--- src/rtl/rob_pkg.sv ---
// rob_pkg: ROB entry layout, control-bit positions, encodings and commit state type.
// Revision: 1.0
`default_nettype none

package rob_pkg;

    // ROB entry field positions
    localparam int VALID_BIT  = 113;
    localparam int RD_LSB     = 108;
    localparam int EX_LSB     = 76;
    localparam int WD_LSB     = 44;
    localparam int PC4_LSB    = 0;

    // Control bits live at absolute entry positions [43:32]
    localparam int C_REG_WRITE = 32;
    localparam int C_MEM_WRITE = 33;
    localparam int C_BRANCH    = 34;
    localparam int C_SRC_LSB   = 35;
    localparam int C_MISPRED   = 37;
    localparam int C_F3_LSB    = 38;
    localparam int C_RSVD_LSB  = 41;

    localparam logic [1:0] RS_EX   = 2'b00;
    localparam logic [1:0] RS_LOAD = 2'b01;
    localparam logic [1:0] RS_PC4  = 2'b10;

    localparam logic [2:0] F3_B  = 3'b000;
    localparam logic [2:0] F3_H  = 3'b001;
    localparam logic [2:0] F3_W  = 3'b010;
    localparam logic [2:0] F3_BU = 3'b100;
    localparam logic [2:0] F3_HU = 3'b101;

    typedef enum logic [2:0] {
        ST_IDLE      = 3'd0,
        ST_STORE     = 3'd1,
        ST_LOAD_REQ  = 3'd2,
        ST_LOAD_WAIT = 3'd3,
        ST_FLUSH     = 3'd4
    } commit_state_t;

endpackage

`default_nettype wire

--- src/rtl/commit_mem_align.sv ---
// commit_mem_align: byte-enable generation, store lane replication and load extract/extend.
// Revision: 1.0
`default_nettype none

module commit_mem_align
    import rob_pkg::*;
#(
    parameter int XLEN = 32
) (
    input  logic [2:0]      funct3,
    input  logic [1:0]      addr_lo,
    input  logic [XLEN-1:0] store_data,
    input  logic [XLEN-1:0] load_data,
    output logic [3:0]      be,
    output logic [XLEN-1:0] store_wdata,
    output logic [XLEN-1:0] load_result
);

    logic [7:0]  byte_sel;
    logic [15:0] half_sel;

    always_comb begin
        byte_sel = load_data[7:0];
        case (addr_lo)
            2'd1:    byte_sel = load_data[15:8];
            2'd2:    byte_sel = load_data[23:16];
            2'd3:    byte_sel = load_data[31:24];
            default: byte_sel = load_data[7:0];
        endcase
        // Misaligned halves ignore addr_lo[0]
        half_sel = addr_lo[1] ? load_data[31:16] : load_data[15:0];
    end

    always_comb begin
        be          = 4'b1111;
        store_wdata = store_data;
        load_result = load_data;
        case (funct3[1:0])
            F3_B[1:0]: begin
                be          = 4'b0001 << addr_lo;
                store_wdata = {4{store_data[7:0]}};
                load_result = funct3[2] ? {24'b0, byte_sel}
                                        : {{24{byte_sel[7]}}, byte_sel};
            end
            F3_H[1:0]: begin
                be          = addr_lo[1] ? 4'b1100 : 4'b0011;
                store_wdata = {2{store_data[15:0]}};
                load_result = funct3[2] ? {16'b0, half_sel}
                                        : {{16{half_sel[15]}}, half_sel};
            end
            default: begin
                be          = 4'b1111;
                store_wdata = store_data;
                load_result = load_data;
            end
        endcase
    end

endmodule

`default_nettype wire

--- src/rtl/rob_commit_unit.sv ---
// rob_commit_unit: in-order retire stage popping the ROB head and applying its side effect.
// Revision: 1.0
`default_nettype none

module rob_commit_unit
    import rob_pkg::*;
#(
    parameter int XLEN    = 32,
    parameter int ENTRY_W = 114,
    parameter int REG_W   = 5
) (
    input  logic               clk,
    input  logic               rstn,
    input  logic [ENTRY_W-1:0] head_entry,
    input  logic               head_valid,
    input  logic               rob_empty,
    output logic               head_pop,
    output logic               rf_we,
    output logic [REG_W-1:0]   rf_wa,
    output logic [XLEN-1:0]    rf_wd,
    output logic               dmem_req,
    output logic               dmem_we,
    output logic [XLEN-1:0]    dmem_addr,
    output logic [XLEN-1:0]    dmem_wdata,
    output logic [3:0]         dmem_be,
    input  logic               dmem_ready,
    input  logic               dmem_rvalid,
    input  logic [XLEN-1:0]    dmem_rdata,
    output logic               flush,
    output logic [XLEN-1:0]    redirect_pc,
    output logic [31:0]        instret
);

    commit_state_t state, state_nxt;

    logic [REG_W-1:0] lat_rd;
    logic [XLEN-1:0]  lat_addr;
    logic [XLEN-1:0]  lat_wd;
    logic [2:0]       lat_f3;
    logic [XLEN-1:0]  redirect_q;
    logic [31:0]      instret_q;
    logic             latch_entry;

    logic [REG_W-1:0] h_rd;
    logic [XLEN-1:0]  h_ex;
    logic [XLEN-1:0]  h_wd;
    logic [XLEN-1:0]  h_pc4;
    logic [1:0]       h_src;
    logic [2:0]       h_f3;
    logic             h_reg_write, h_mem_write, h_branch, h_mispred;
    logic             retirable;
    logic [2:0]       unused_ctrl;

    assign h_rd        = head_entry[RD_LSB +: REG_W];
    assign h_ex        = head_entry[EX_LSB +: XLEN];
    assign h_wd        = head_entry[WD_LSB +: XLEN];
    assign h_pc4       = head_entry[PC4_LSB +: XLEN];
    assign h_src       = head_entry[C_SRC_LSB +: 2];
    assign h_f3        = head_entry[C_F3_LSB +: 3];
    assign h_reg_write = head_entry[C_REG_WRITE];
    assign h_mem_write = head_entry[C_MEM_WRITE];
    assign h_branch    = head_entry[C_BRANCH];
    assign h_mispred   = head_entry[C_MISPRED];
    assign unused_ctrl = head_entry[C_RSVD_LSB +: 3];

    assign retirable = head_valid & ~rob_empty & head_entry[VALID_BIT];

    logic [3:0]      align_be;
    logic [XLEN-1:0] align_wdata;
    logic [XLEN-1:0] align_load;

    commit_mem_align #(
        .XLEN (XLEN)
    ) u_align (
        .funct3      (lat_f3),
        .addr_lo     (lat_addr[1:0]),
        .store_data  (lat_wd),
        .load_data   (dmem_rdata),
        .be          (align_be),
        .store_wdata (align_wdata),
        .load_result (align_load)
    );

    // Outputs are held at zero throughout reset, including combinational retires
    always_comb begin
        state_nxt   = state;
        head_pop    = 1'b0;
        rf_we       = 1'b0;
        rf_wa       = '0;
        rf_wd       = '0;
        dmem_req    = 1'b0;
        dmem_we     = 1'b0;
        flush       = 1'b0;
        latch_entry = 1'b0;
        if (rstn) begin
            case (state)
                ST_IDLE: begin
                    if (retirable) begin
                        if (h_mem_write) begin
                            latch_entry = 1'b1;
                            state_nxt   = ST_STORE;
                        end else if (h_src == RS_LOAD) begin
                            latch_entry = 1'b1;
                            state_nxt   = ST_LOAD_REQ;
                        end else begin
                            head_pop = 1'b1;
                            rf_we    = h_reg_write && (h_rd != '0);
                            rf_wa    = h_rd;
                            rf_wd    = (h_src == RS_PC4) ? h_pc4 : h_ex;
                            if (h_branch && h_mispred) begin
                                state_nxt = ST_FLUSH;
                            end
                        end
                    end
                end
                ST_STORE: begin
                    dmem_req = 1'b1;
                    dmem_we  = 1'b1;
                    if (dmem_ready) begin
                        head_pop  = 1'b1;
                        state_nxt = ST_IDLE;
                    end
                end
                ST_LOAD_REQ: begin
                    dmem_req = 1'b1;
                    if (dmem_ready) begin
                        state_nxt = ST_LOAD_WAIT;
                    end
                end
                ST_LOAD_WAIT: begin
                    if (dmem_rvalid) begin
                        head_pop  = 1'b1;
                        rf_we     = (lat_rd != '0);
                        rf_wa     = lat_rd;
                        rf_wd     = align_load;
                        state_nxt = ST_IDLE;
                    end
                end
                ST_FLUSH: begin
                    flush     = 1'b1;
                    state_nxt = ST_IDLE;
                end
                default: state_nxt = ST_IDLE;
            endcase
        end
    end

    assign dmem_addr   = dmem_req ? {lat_addr[XLEN-1:2], 2'b00} : '0;
    assign dmem_be     = dmem_req ? align_be : 4'b0000;
    assign dmem_wdata  = dmem_we ? align_wdata : '0;
    assign redirect_pc = redirect_q;
    assign instret     = instret_q;

    always_ff @(posedge clk) begin
        if (!rstn) begin
            state      <= ST_IDLE;
            lat_rd     <= '0;
            lat_addr   <= '0;
            lat_wd     <= '0;
            lat_f3     <= '0;
            redirect_q <= '0;
            instret_q  <= '0;
        end else begin
            state <= state_nxt;
            if (latch_entry) begin
                lat_rd   <= h_rd;
                lat_addr <= h_ex;
                lat_wd   <= h_wd;
                lat_f3   <= h_f3;
            end
            if (state == ST_IDLE && state_nxt == ST_FLUSH) begin
                redirect_q <= h_ex;
            end
            if (head_pop) begin
                instret_q <= instret_q + 32'd1;
            end
        end
    end

endmodule

`default_nettype wire
--- config.mk ---
export PLATFORM = asap7
export DESIGN_NAME = rob_commit_unit
export DESIGN_NICKNAME = d
export VERILOG_FILES = /design/src/rtl/rob_pkg.sv /design/src/rtl/commit_mem_align.sv /design/src/rtl/rob_commit_unit.sv
export SDC_FILE = /design/constraint.sdc
export NUM_CORES = 1
export LEC_CHECK = 0
export ABC_AREA = 1
export BUFFER_PORTS_ARGS = -buffer_cell BUFx2_ASAP7_75t_R
export CAP_MARGIN = 20
export CORE_AREA = 1 1 18.9 19.1
export CORNER = TC
export DETAILED_ROUTE_END_ITERATION = 12
export DIE_AREA = 0 0 19.9 20.1
export HOLD_SLACK_MARGIN = 15.0
export PLACE_DENSITY = 0.71
export SLEW_MARGIN = 20
export SYNTH_ARGS = -nofsm -noshare
export SYNTH_HDL_FRONTEND = slang
export SYNTH_HIERARCHICAL = 1
export SYNTH_MINIMUM_KEEP_SIZE = 0
export SYNTH_SLANG_ARGS = --single-unit
--- constraint.sdc ---
# times in ps, capacitances in fF
create_clock -name clk -period 620 [get_ports clk]
set_input_delay 93 -clock clk [delete_from_list [all_inputs] [get_ports clk]]
set_output_delay 93 -clock clk [all_outputs]
set_load 5 [all_outputs]
* Yosys cells after proc, flatten, opt, wreduce, memory -nomap -nowiden *
Index checks and enable logic that the tools add are counted.

word-level totals
  bits in registers = 139
  latch bits = 0
  bits in writable memories = 0
  memory bits (read-only) = 0
  word-level logic and storage cells = 88
  memories = 0

cells by class
  $add $sub $neg = 1
  multipliers = 0
  divide/modulo/power cells = 0
  order comparisons = 0
  equality and inequality tests = 11
  shifts and indexed selects = 1
  multiplexer cells = 57
  bitwise operators = 3
  reductions and logical operators = 8

operator list
  kind                                                 count
  two-way mux 32 bit                                   10
  case mux 32 bit (2 select lines)                     3
  adder 32 x 1 -> 32 bit, second input constant        1
  two-way mux 5 bit                                    5
  two-way mux 3 bit                                    8
  case mux 8 bit (3 select lines)                      1
  two-way mux 1 bit                                    22
  two-way mux 16 bit                                   1
  case mux 3 bit (4 select lines)                      1
  case mux 5 bit (2 select lines)                      1
  nonzero test 5 bit                                   2
  two-way mux 4 bit                                    2
  case mux 4 bit (2 select lines)                      1
  equality test 2 x 1 -> 1 bit, second input constant  3
  equality test 2 bit, second input constant           3
  equality test 3 x 2 -> 1 bit, second input constant  2
  equality test 3 bit, second input constant           2
  << shifter 1 x 2 -> 4 bit, first input constant      1
  equality test 3 x 1 -> 1 bit, second input constant  1
  logical AND 1 bit                                    3
  zero test 3 bit                                      1
  case mux 1 bit (3 select lines)                      1
  AND 1 bit                                            2
  zero test 2 bit                                      1
  3 further kinds                                      3

* Depth between registers and ports, before layout *
Gate-level depths: netlist (run 1).

  word-level depth = 9
  depth in mapped cells = 10

* Modules after synthesis *
Netlist (run 1), hierarchy kept.

modules (own cells, without submodules)
  module            times used  cells each  area each (µm²)  seq. area each (µm²)
  rob_commit_unit   1           1075        122.749          40.532
  commit_mem_align  1           185         18.619           0.000

* Worst setup path after synthesis (run 1) *
Ideal clock, no wire load.

  path type = in2out
  start = input head_entry[35]
  end = output rf_wd[17]
  arrival = 282.2 ps
  setup slack = 244.8 ps
  cell stages on the path = 9
  path buffers = 3
  cell sequence = BUFx3 > AOI21x1 > NAND3x2 > INVx2 > BUFx6f > BUFx6f > OA21x2 > AO21x1 > AND2x2

on the way
  longest elaborated chain between the ends = 7
  elaborated cells on any way between the ends = 8
  those cells by class = 2 x eq/ne; 6 x mux

RTL lines
  what                                line                    source
  start, declared                     rob_commit_unit.sv:14   input logic [ENTRY_W-1:0] head_entry,
  equality test 2 bit                 rob_commit_unit.sv:109  rf_wd = (h_src == RS_PC4) ? h_pc4 : h_ex;
  two-way mux 32 bit                  rob_commit_unit.sv:109
  two-way mux 32 bit *                rob_commit_unit.sv:102  end else if (h_src == RS_LOAD) begin
  two-way mux 32 bit *                rob_commit_unit.sv:99   if (h_mem_write) begin
  two-way mux 32 bit *                rob_commit_unit.sv:98   if (retirable) begin
  case mux 32 bit (2 select lines) *  rob_commit_unit.sv:96   case (state)
  two-way mux 32 bit *                rob_commit_unit.sv:95   if (rstn) begin
  end, declared                       rob_commit_unit.sv:20   output logic [XLEN-1:0] rf_wd,

Every way passes the cells marked *; elsewhere a longest branch is shown, timed or not.

* Worst setup path after layout (run 1) *
  start = register lat_f3[1]
  end = output rf_wd[27]

on the way
  longest elaborated chain between the ends = 5
  elaborated cells on any way between the ends = 6
  those cells by class = 1 x eq/ne; 4 x mux; 1 x reduce/logical

RTL lines
  what                                                                    line                    source
  start, declared                                                         rob_commit_unit.sv:39   logic [2:0] lat_f3;
  start signal, assigned                                                  rob_commit_unit.sv:160  lat_f3 <= '0;
  start signal, assigned                                                  rob_commit_unit.sv:169  lat_f3 <= h_f3;
  equality test 2 x 1 -> 1 bit / zero test 2 bit (equally long branches)  commit_mem_align.sv:38  case (funct3[1:0])
  case mux 32 bit (2 select lines) *                                      commit_mem_align.sv:38
  net align_load[27]                                                      rob_commit_unit.sv:70   logic [XLEN-1:0] align_load;
  two-way mux 32 bit *                                                    rob_commit_unit.sv:131  if (dmem_rvalid) begin
  case mux 32 bit (2 select lines) *                                      rob_commit_unit.sv:96
  two-way mux 32 bit *                                                    rob_commit_unit.sv:95

The timed path passes the listed nets; every way through them passes the cells marked *.

==> metrics.txt, run 1 <==
drt drc 0; vias in the first global route ~11000; slew margin rel. 31.3%; clock share of power between 40% and 50%; die area 400 µm²; Crit-path slowest cell NOR2x1; fin. max-slew vios 0; GR Overflow Total 0; DRT iter0 DRCs 201; Sequential Area approximately 40 µm²; Crit path max-delay family compound AO/OA/AOI/OAI gates; IO Count around 330; CP Launch Point lat_f3[1]; Layout Cells excl Fill ~1700; commonest non-fill, non-tap cell in the layout BUFx2; Area Growth Syn to Fin 18.7%; Hold Path Class in2reg; measured slew at the worst slew-check pin 220 ps; CTS buffer count 17; sw frac a little over a quarter; root buf cell BUFx4; Pre-antenna DRT Iters 5; Buffers on Ports 320; synthesized area between 100 and 150 µm²; Worst Path Max Fanout 25; yosys warns 33; pin count of the biggest net entering global routing 78; post-synth top area share roughly 29%; Gate power share about 14%; Fmax between 1500 and 2000 MHz; Hold Buf Count CTS 0; H-tree levels 4; Fillers around 1800; Pint a little under 0.5 mW; P_sw approximately 0.17 mW; Distinct cells, synth 39; Cells after DPL 1627; clock sink count 139; hold_sp head_entry[45]; fraction of layout cells with a size suffix above 1 between 40% and 50%; routed via count 11800; area of the core 319 µm²; Final Hold Violating Endpoints 0; most frequent cells in the layout BUFx2, INVx1, DFFHQNx1, AND2x2, AND3x1; Multi-input gate area approximately 84 µm²; Peak VDD IR just over 2000 µV; Cell Chain, Critical Path INVx2, NOR2x1, OA21x2, AOI21x1, BUFx6f, OAI21x1, AO21x1, AND2x2, BUFx2; # Max-Cap Violations 0; Buffers & Inverters on Critical Path 3; ant diodes 0; CTS tree built; post-DP HPWL slightly below 3000 µm; Die W between 15 and 20 µm; postcts setup bufs 0; largest stage delay on the critical path around 68 ps; sequential element share of the synthesized area roughly 29%; PD cells between 3000 and 4000 nW/µm²; post_cts resized 0; GPL Wtd Cong 0.581; Flop pwr share roughly two fifths; drt total wl 3850 µm; Placement Rows 66; Final setup viols 0; Req. time, crit path roughly 530 ps; Cells after Synth approximately 1300; Max Clock Skew between 4 and 5 ps; FF-to-FF Start state[0]; Tot GR Track Use a little under an eighth; unrepaired setup endpoints after global routing false; DIE HEIGHT just over 20 µm; first-pass GRT wire length a little under 6000 µm; Yosys top cell by area DFFHQNx1; Reg clk slew, reported paths between 15 and 20 ps; Lkg Pwr roughly 170 nW; Avg Vias per Cell between 7 and 8; Mean Syn Cell Area 0.112 µm²; Post-layout nets approximately 1700; status complete, no violations; CP Capture Type output pin; Tmin final approximately 570 ps; WP data arrival 474 ps; fin crit share around nine tenths; Worst-Skew Late Latency about 85 ps; CP startpoint kind flop; wire per inst 2.31 µm; Initial Utilization around 44%; setup tns final 0 ps; clk buf depth 2; synth top area cells DFFHQNx1, AND2x2, AND3x1; critical path class reg2out; Yosys reg bits ~140; post-route ant nets 0
==> flip-flops by register name, indices dropped and copies added, names as in the netlist <==
signal,cells
instret,32
lat_addr,32
lat_wd,32
redirect_pc,32
lat_rd,5
lat_f3,3
state,3
==> per-layer routing <==
layer	global-route usage [%]	wire length [µm]	up-vias	share of wire (%)
M6	0	0	0	0
M4	6.89	585	202	15
M2	23.7	1280	6145	33
M7	0	0	-	0
M3	22.1	1770	832	46
M1	-	-	4617	-
M5	4.47	214	0	5.6
==> cells in the mapped netlist <==
cell      number
BUFx2         69
BUFx4          1
BUFx4f         5
OA211x2        1
OR2x2          1
NAND3x2        1
AND4x1         1
XOR2x2         4
AND2x2       132
AO21x1       113
TIELOx1        1
AND5x1         2
NAND2x1       82
AND3x1       122
OA21x2        72
AOI221x1       1
OR3x1          5
AND3x4         1
INVx2          8
NOR2x2         3
AO32x1         5
INVx4          1
INVx8          1
NAND3x1       10
NOR3x1        10
NAND2x2        4
AOI21x1       65
BUFx12f        2
OR4x1          2
OAI21x1       83
BUFx6f        13
BUFx3         12
DFFHQNx1     139
AO21x2        20
AO221x1        8
AND2x4         1
NOR2x1        77
AOI22x1       16
INVx1        166
==> final timing paths <==
check / to / cells past startpoint / slack (ps)
setup reg to reg: instret[14] / 8 / 212
hold / removal: lat_wd[1] / 2 / 28
setup / recovery: rf_wd[27] / 9 / 53
hold reg to reg: redirect_pc[17] / 1 / 53
==> metrics by stage <==
step | hold slack, ps | setup slack, ps | total power, mW | utilization, % | instance area [µm²]
detailed placement | 53.2 | 115 | 0.376 | 50.5 | 161
global route | 20.6 | 31.9 | 0.677 | 52.7 | 168
finish | 27.9 | 52.7 | 0.661 | 52.7 | 168
floorplan | 51.3 | 245 | 0.350 | - | 141
CTS | 22.0 | 40.1 | 0.663 | 52.4 | 167
global placement | 52.8 | 118 | 0.375 | 50.5 | 161
==> layout make-up <==
class	instances	share of cell area (%)
Inverter	176	4.76
Timing Repair Buffer	341	15.5
Tie cell	2	0.0521
Clock inverter	8	0.478
Tap cell	132	2.29
Sequential cell	139	24.1
Multi-Input combinational cell	842	49.8
Clock buffer	24	2.98
==> logic make-up after synthesis <==
family / share of synthesized area [%]
xor+xnor: 0.454
simple gates: 29.8
other cells: 0.0309
flops: 28.7
compound gates: 29.0
buf+inv: 12.1
==> power groups by stage <==
stage / Sequential [mW] / Clock [mW] / Combinational [mW]
after floorplan: 0.283 / 0 / 0.0669
after global placement: 0.283 / 0 / 0.0919
after detailed placement: 0.283 / 0 / 0.0925
after CTS: 0.275 / 0.296 / 0.0927
after global routing: 0.274 / 0.304 / 0.0983
final: 0.274 / 0.293 / 0.0940
Note: power is estimated with default switching activity, not from simulation.
==> run 2, diff against run 1 <==
--- a/config.mk
+++ b/config.mk
@@ -6,14 +6,13 @@
 export NUM_CORES = 1
 export LEC_CHECK = 0
 export ABC_AREA = 1
-export BUFFER_PORTS_ARGS = -buffer_cell BUFx2_ASAP7_75t_R
 export CAP_MARGIN = 20
 export CORE_AREA = 1 1 18.9 19.1
 export CORNER = TC
 export DETAILED_ROUTE_END_ITERATION = 12
 export DIE_AREA = 0 0 19.9 20.1
+export DONT_BUFFER_PORTS = 1
 export HOLD_SLACK_MARGIN = 15.0
-export PLACE_DENSITY = 0.71
 export SLEW_MARGIN = 20
 export SYNTH_ARGS = -nofsm -noshare
 export SYNTH_HDL_FRONTEND = slang
==> run 2 against run 1 <==
  * Count of clock-buffer cells in the layout grew 1
  * Register-to-register slack lost 17 ps
  * Highest routed layer unchanged
  * Die area is the same
  * Critical endpoint is now rf_wd[29]
  * Largest cell class unchanged
  * Clock power shrank 4%
  * Worst hold slack lost 5.3 ps
  * Power shrank 4.5%
  * Worst setup slack gained 17 ps
  * First-iteration DRC count grew 19%
  * Fmax grew 3.1%
==> metrics.txt, run 2 (synthesis results as in run 1) <==
Max Clock Skew 5.91 ps (+0.985 ps); worst reg-to-reg setup slack 194 ps (-17 ps); DRT iter0 DRCs 240 (+19%); Buffers & Inverters on Critical Path 3 (unchanged); WP depth 9 (unchanged); CTS tree built; IO Count 326 (unchanged); slew margin rel. 26.5% (-4.8 points); drt total wl 3870 µm (+0.42%); wire per inst 2.75 µm (+19%); ant diodes 0 (unchanged); first-pass GRT wire length 5610 µm (-3.1%); WP data arrival 457 ps (-17 ps); GR Overflow Total 0 (unchanged); Tmin final 550 ps (-17.1 ps); most frequent cells in the layout INVx1, DFFHQNx1, AND2x2, AND3x1, AO21x1; drt drc 0 (unchanged); Initial Utilization 44.4% (unchanged); vias in the first global route 9802 (-11%); area of the core 319 µm² (unchanged); Die W 19.9 µm (unchanged); Area Growth Syn to Fin 5.12%; clk buf depth 2 (unchanged); setup tns final 0 ps (unchanged); commonest non-fill, non-tap cell in the layout INVx1; unrepaired setup endpoints after global routing false; CP startpoint kind flop; Avg Vias per Cell 7.69 (+8.5%); Post-layout nets 1416 (-15%); CTS buffer count 17 (unchanged); R2R cell count 7 (-1); fraction of layout cells with a size suffix above 1 28.8% (-12 points); DIE HEIGHT 20.1 µm (unchanged); routed via count 10800 (-8.2%); fin. max-slew vios 0 (unchanged); post-route ant nets 0 (unchanged); critical path class reg2out; Cell Chain, Critical Path INVx1, INVx8, NAND2x1, AOI21x1, AOI21x1, BUFx6f, OAI21x1, AO21x1, AND2x2; Placement Rows 66 (unchanged); Tot GR Track Use 11.5% (-0.14 points); die area 400 µm² (unchanged); pin count of the biggest net entering global routing 151 (+94%); measured slew at the worst slew-check pin 235 ps (+15.5 ps); post-DP HPWL 2730 µm (-8.5%); CP Capture Type output pin; Lkg Pwr 142 nW (-18%); Reg clk slew, reported paths 16 ps (about the same); Hold Path Class in2reg; hold path depth 2 (unchanged); status complete, no violations; post_cts resized 0 (unchanged); Fmax 1820 MHz (+3.1%); Tot Pwr 0.632 mW (-4.5%); Worst Path Max Fanout 16 (-36%); root buf cell BUFx4; Buffers on Ports 0 (-100%); Req. time, crit path 527 ps (about the same); Worst-Skew Late Latency 87 ps (+2 ps); GPL Wtd Cong 0.586 (+0.90%); fin crit share 88.8% (-2.8 points); Final Hold Violating Endpoints 0 (unchanged); largest stage delay on the critical path 75 ps (+7 ps); Crit path max-delay family buffers and inverters; Pre-antenna DRT Iters 4 (-1); clock sink count 139 (unchanged); Peak VDD IR 1710 µV (-17%); Crit-path slowest cell INVx1; PD cells 4250 nW/µm² (+7.9%); # Max-Cap Violations 0 (unchanged); Final setup viols 0 (unchanged); cell repeated most along the worst path AOI21x1; H-tree levels 4 (unchanged)
==> run 2: cell count changes in the layout (fill, tap and decap cells not counted), moves of 2 or more <==
| cell | delta |
|---|---|
| BUFx3 | -6 |
| INVx6 | -2 |
| BUFx10 | +2 |
| BUFx16f | -2 |
| BUFx2 | -245 |
==> run 2: final timing paths <==
check / start / endpoint
setup / recovery: lat_addr[1] / rf_wd[29]
hold / removal: dmem_rvalid / state[1]
setup reg to reg: state[1] / redirect_pc[3]
hold reg to reg: redirect_pc[4] / redirect_pc[4]
==> run 2: per-layer routing <==
layer | track usage [%] | routed length, µm | share of wire, % | vias up
M1 | - | - | - | 4106
M2 | 23.6 | 1340 | 35 | 5683
M3 | 21.7 | 1740 | 45 | 830
M4 | 6.86 | 560 | 14 | 210
M5 | 4.36 | 220 | 5.7 | 0
M6 | 0 | 0 | 0 | 0
M7 | 0 | 0 | 0 | -
==> run 2: stage by stage <==
| step | instances | util [%] | instance area (µm²) | hold WS [ps] | setup WS [ps] |
|---|---|---|---|---|---|
| global route | 1408 | 46.7 | 149 | 15.4 | 48.8 |
| detailed placement | 1301 | 43.0 | 137 | 53.1 | 165 |
| finish | 1408 | 46.7 | 149 | 22.6 | 69.7 |
| floorplan | 1261 | - | 141 | 51.3 | 245 |
| CTS | 1401 | 46.3 | 148 | 15.0 | 66.6 |
| global placement | 1300 | 43.0 | 137 | 52.5 | 155 |
==> run 2: repair_timing <==
item / 4_1_cts / 5_1_grt
setup buffers: 0 / 0
hold endpoints to repair: 101 / 7
hold buffers: 69 / 4
==> run 2: final cells by class <==
type / count / area (µm²)
Clock buffer: 25 / 4.93
Timing Repair Buffer: 86 / 7.04
Tie cell: 2 / 0.0875
Inverter: 176 / 7.98
Fill cell: 1756 / 170
Multi-Input combinational cell: 842 / 83.6
Sequential cell: 139 / 40.5
Tap cell: 132 / 3.85
Clock inverter: 6 / 0.539
==> run 2: worst reg2reg max path, stage delays in order (launching register included) <==
cell and delay [ps]:
DFFHQNx1 83, AND3x4 51, NAND3x2 23, INVx2 57, AND2x4 50, INVx4 60, OAI21x1 64, AOI21x1 18
==> run 2: where the power goes <==
part	total, mW	leakage, nW	internal [mW]	switching [mW]
combinational	0.0763	104	0.0325	0.0436
sequential	0.275	30.5	0.273	0.00184
clock	0.281	7.96	0.168	0.113
total	0.632	142	0.473	0.158
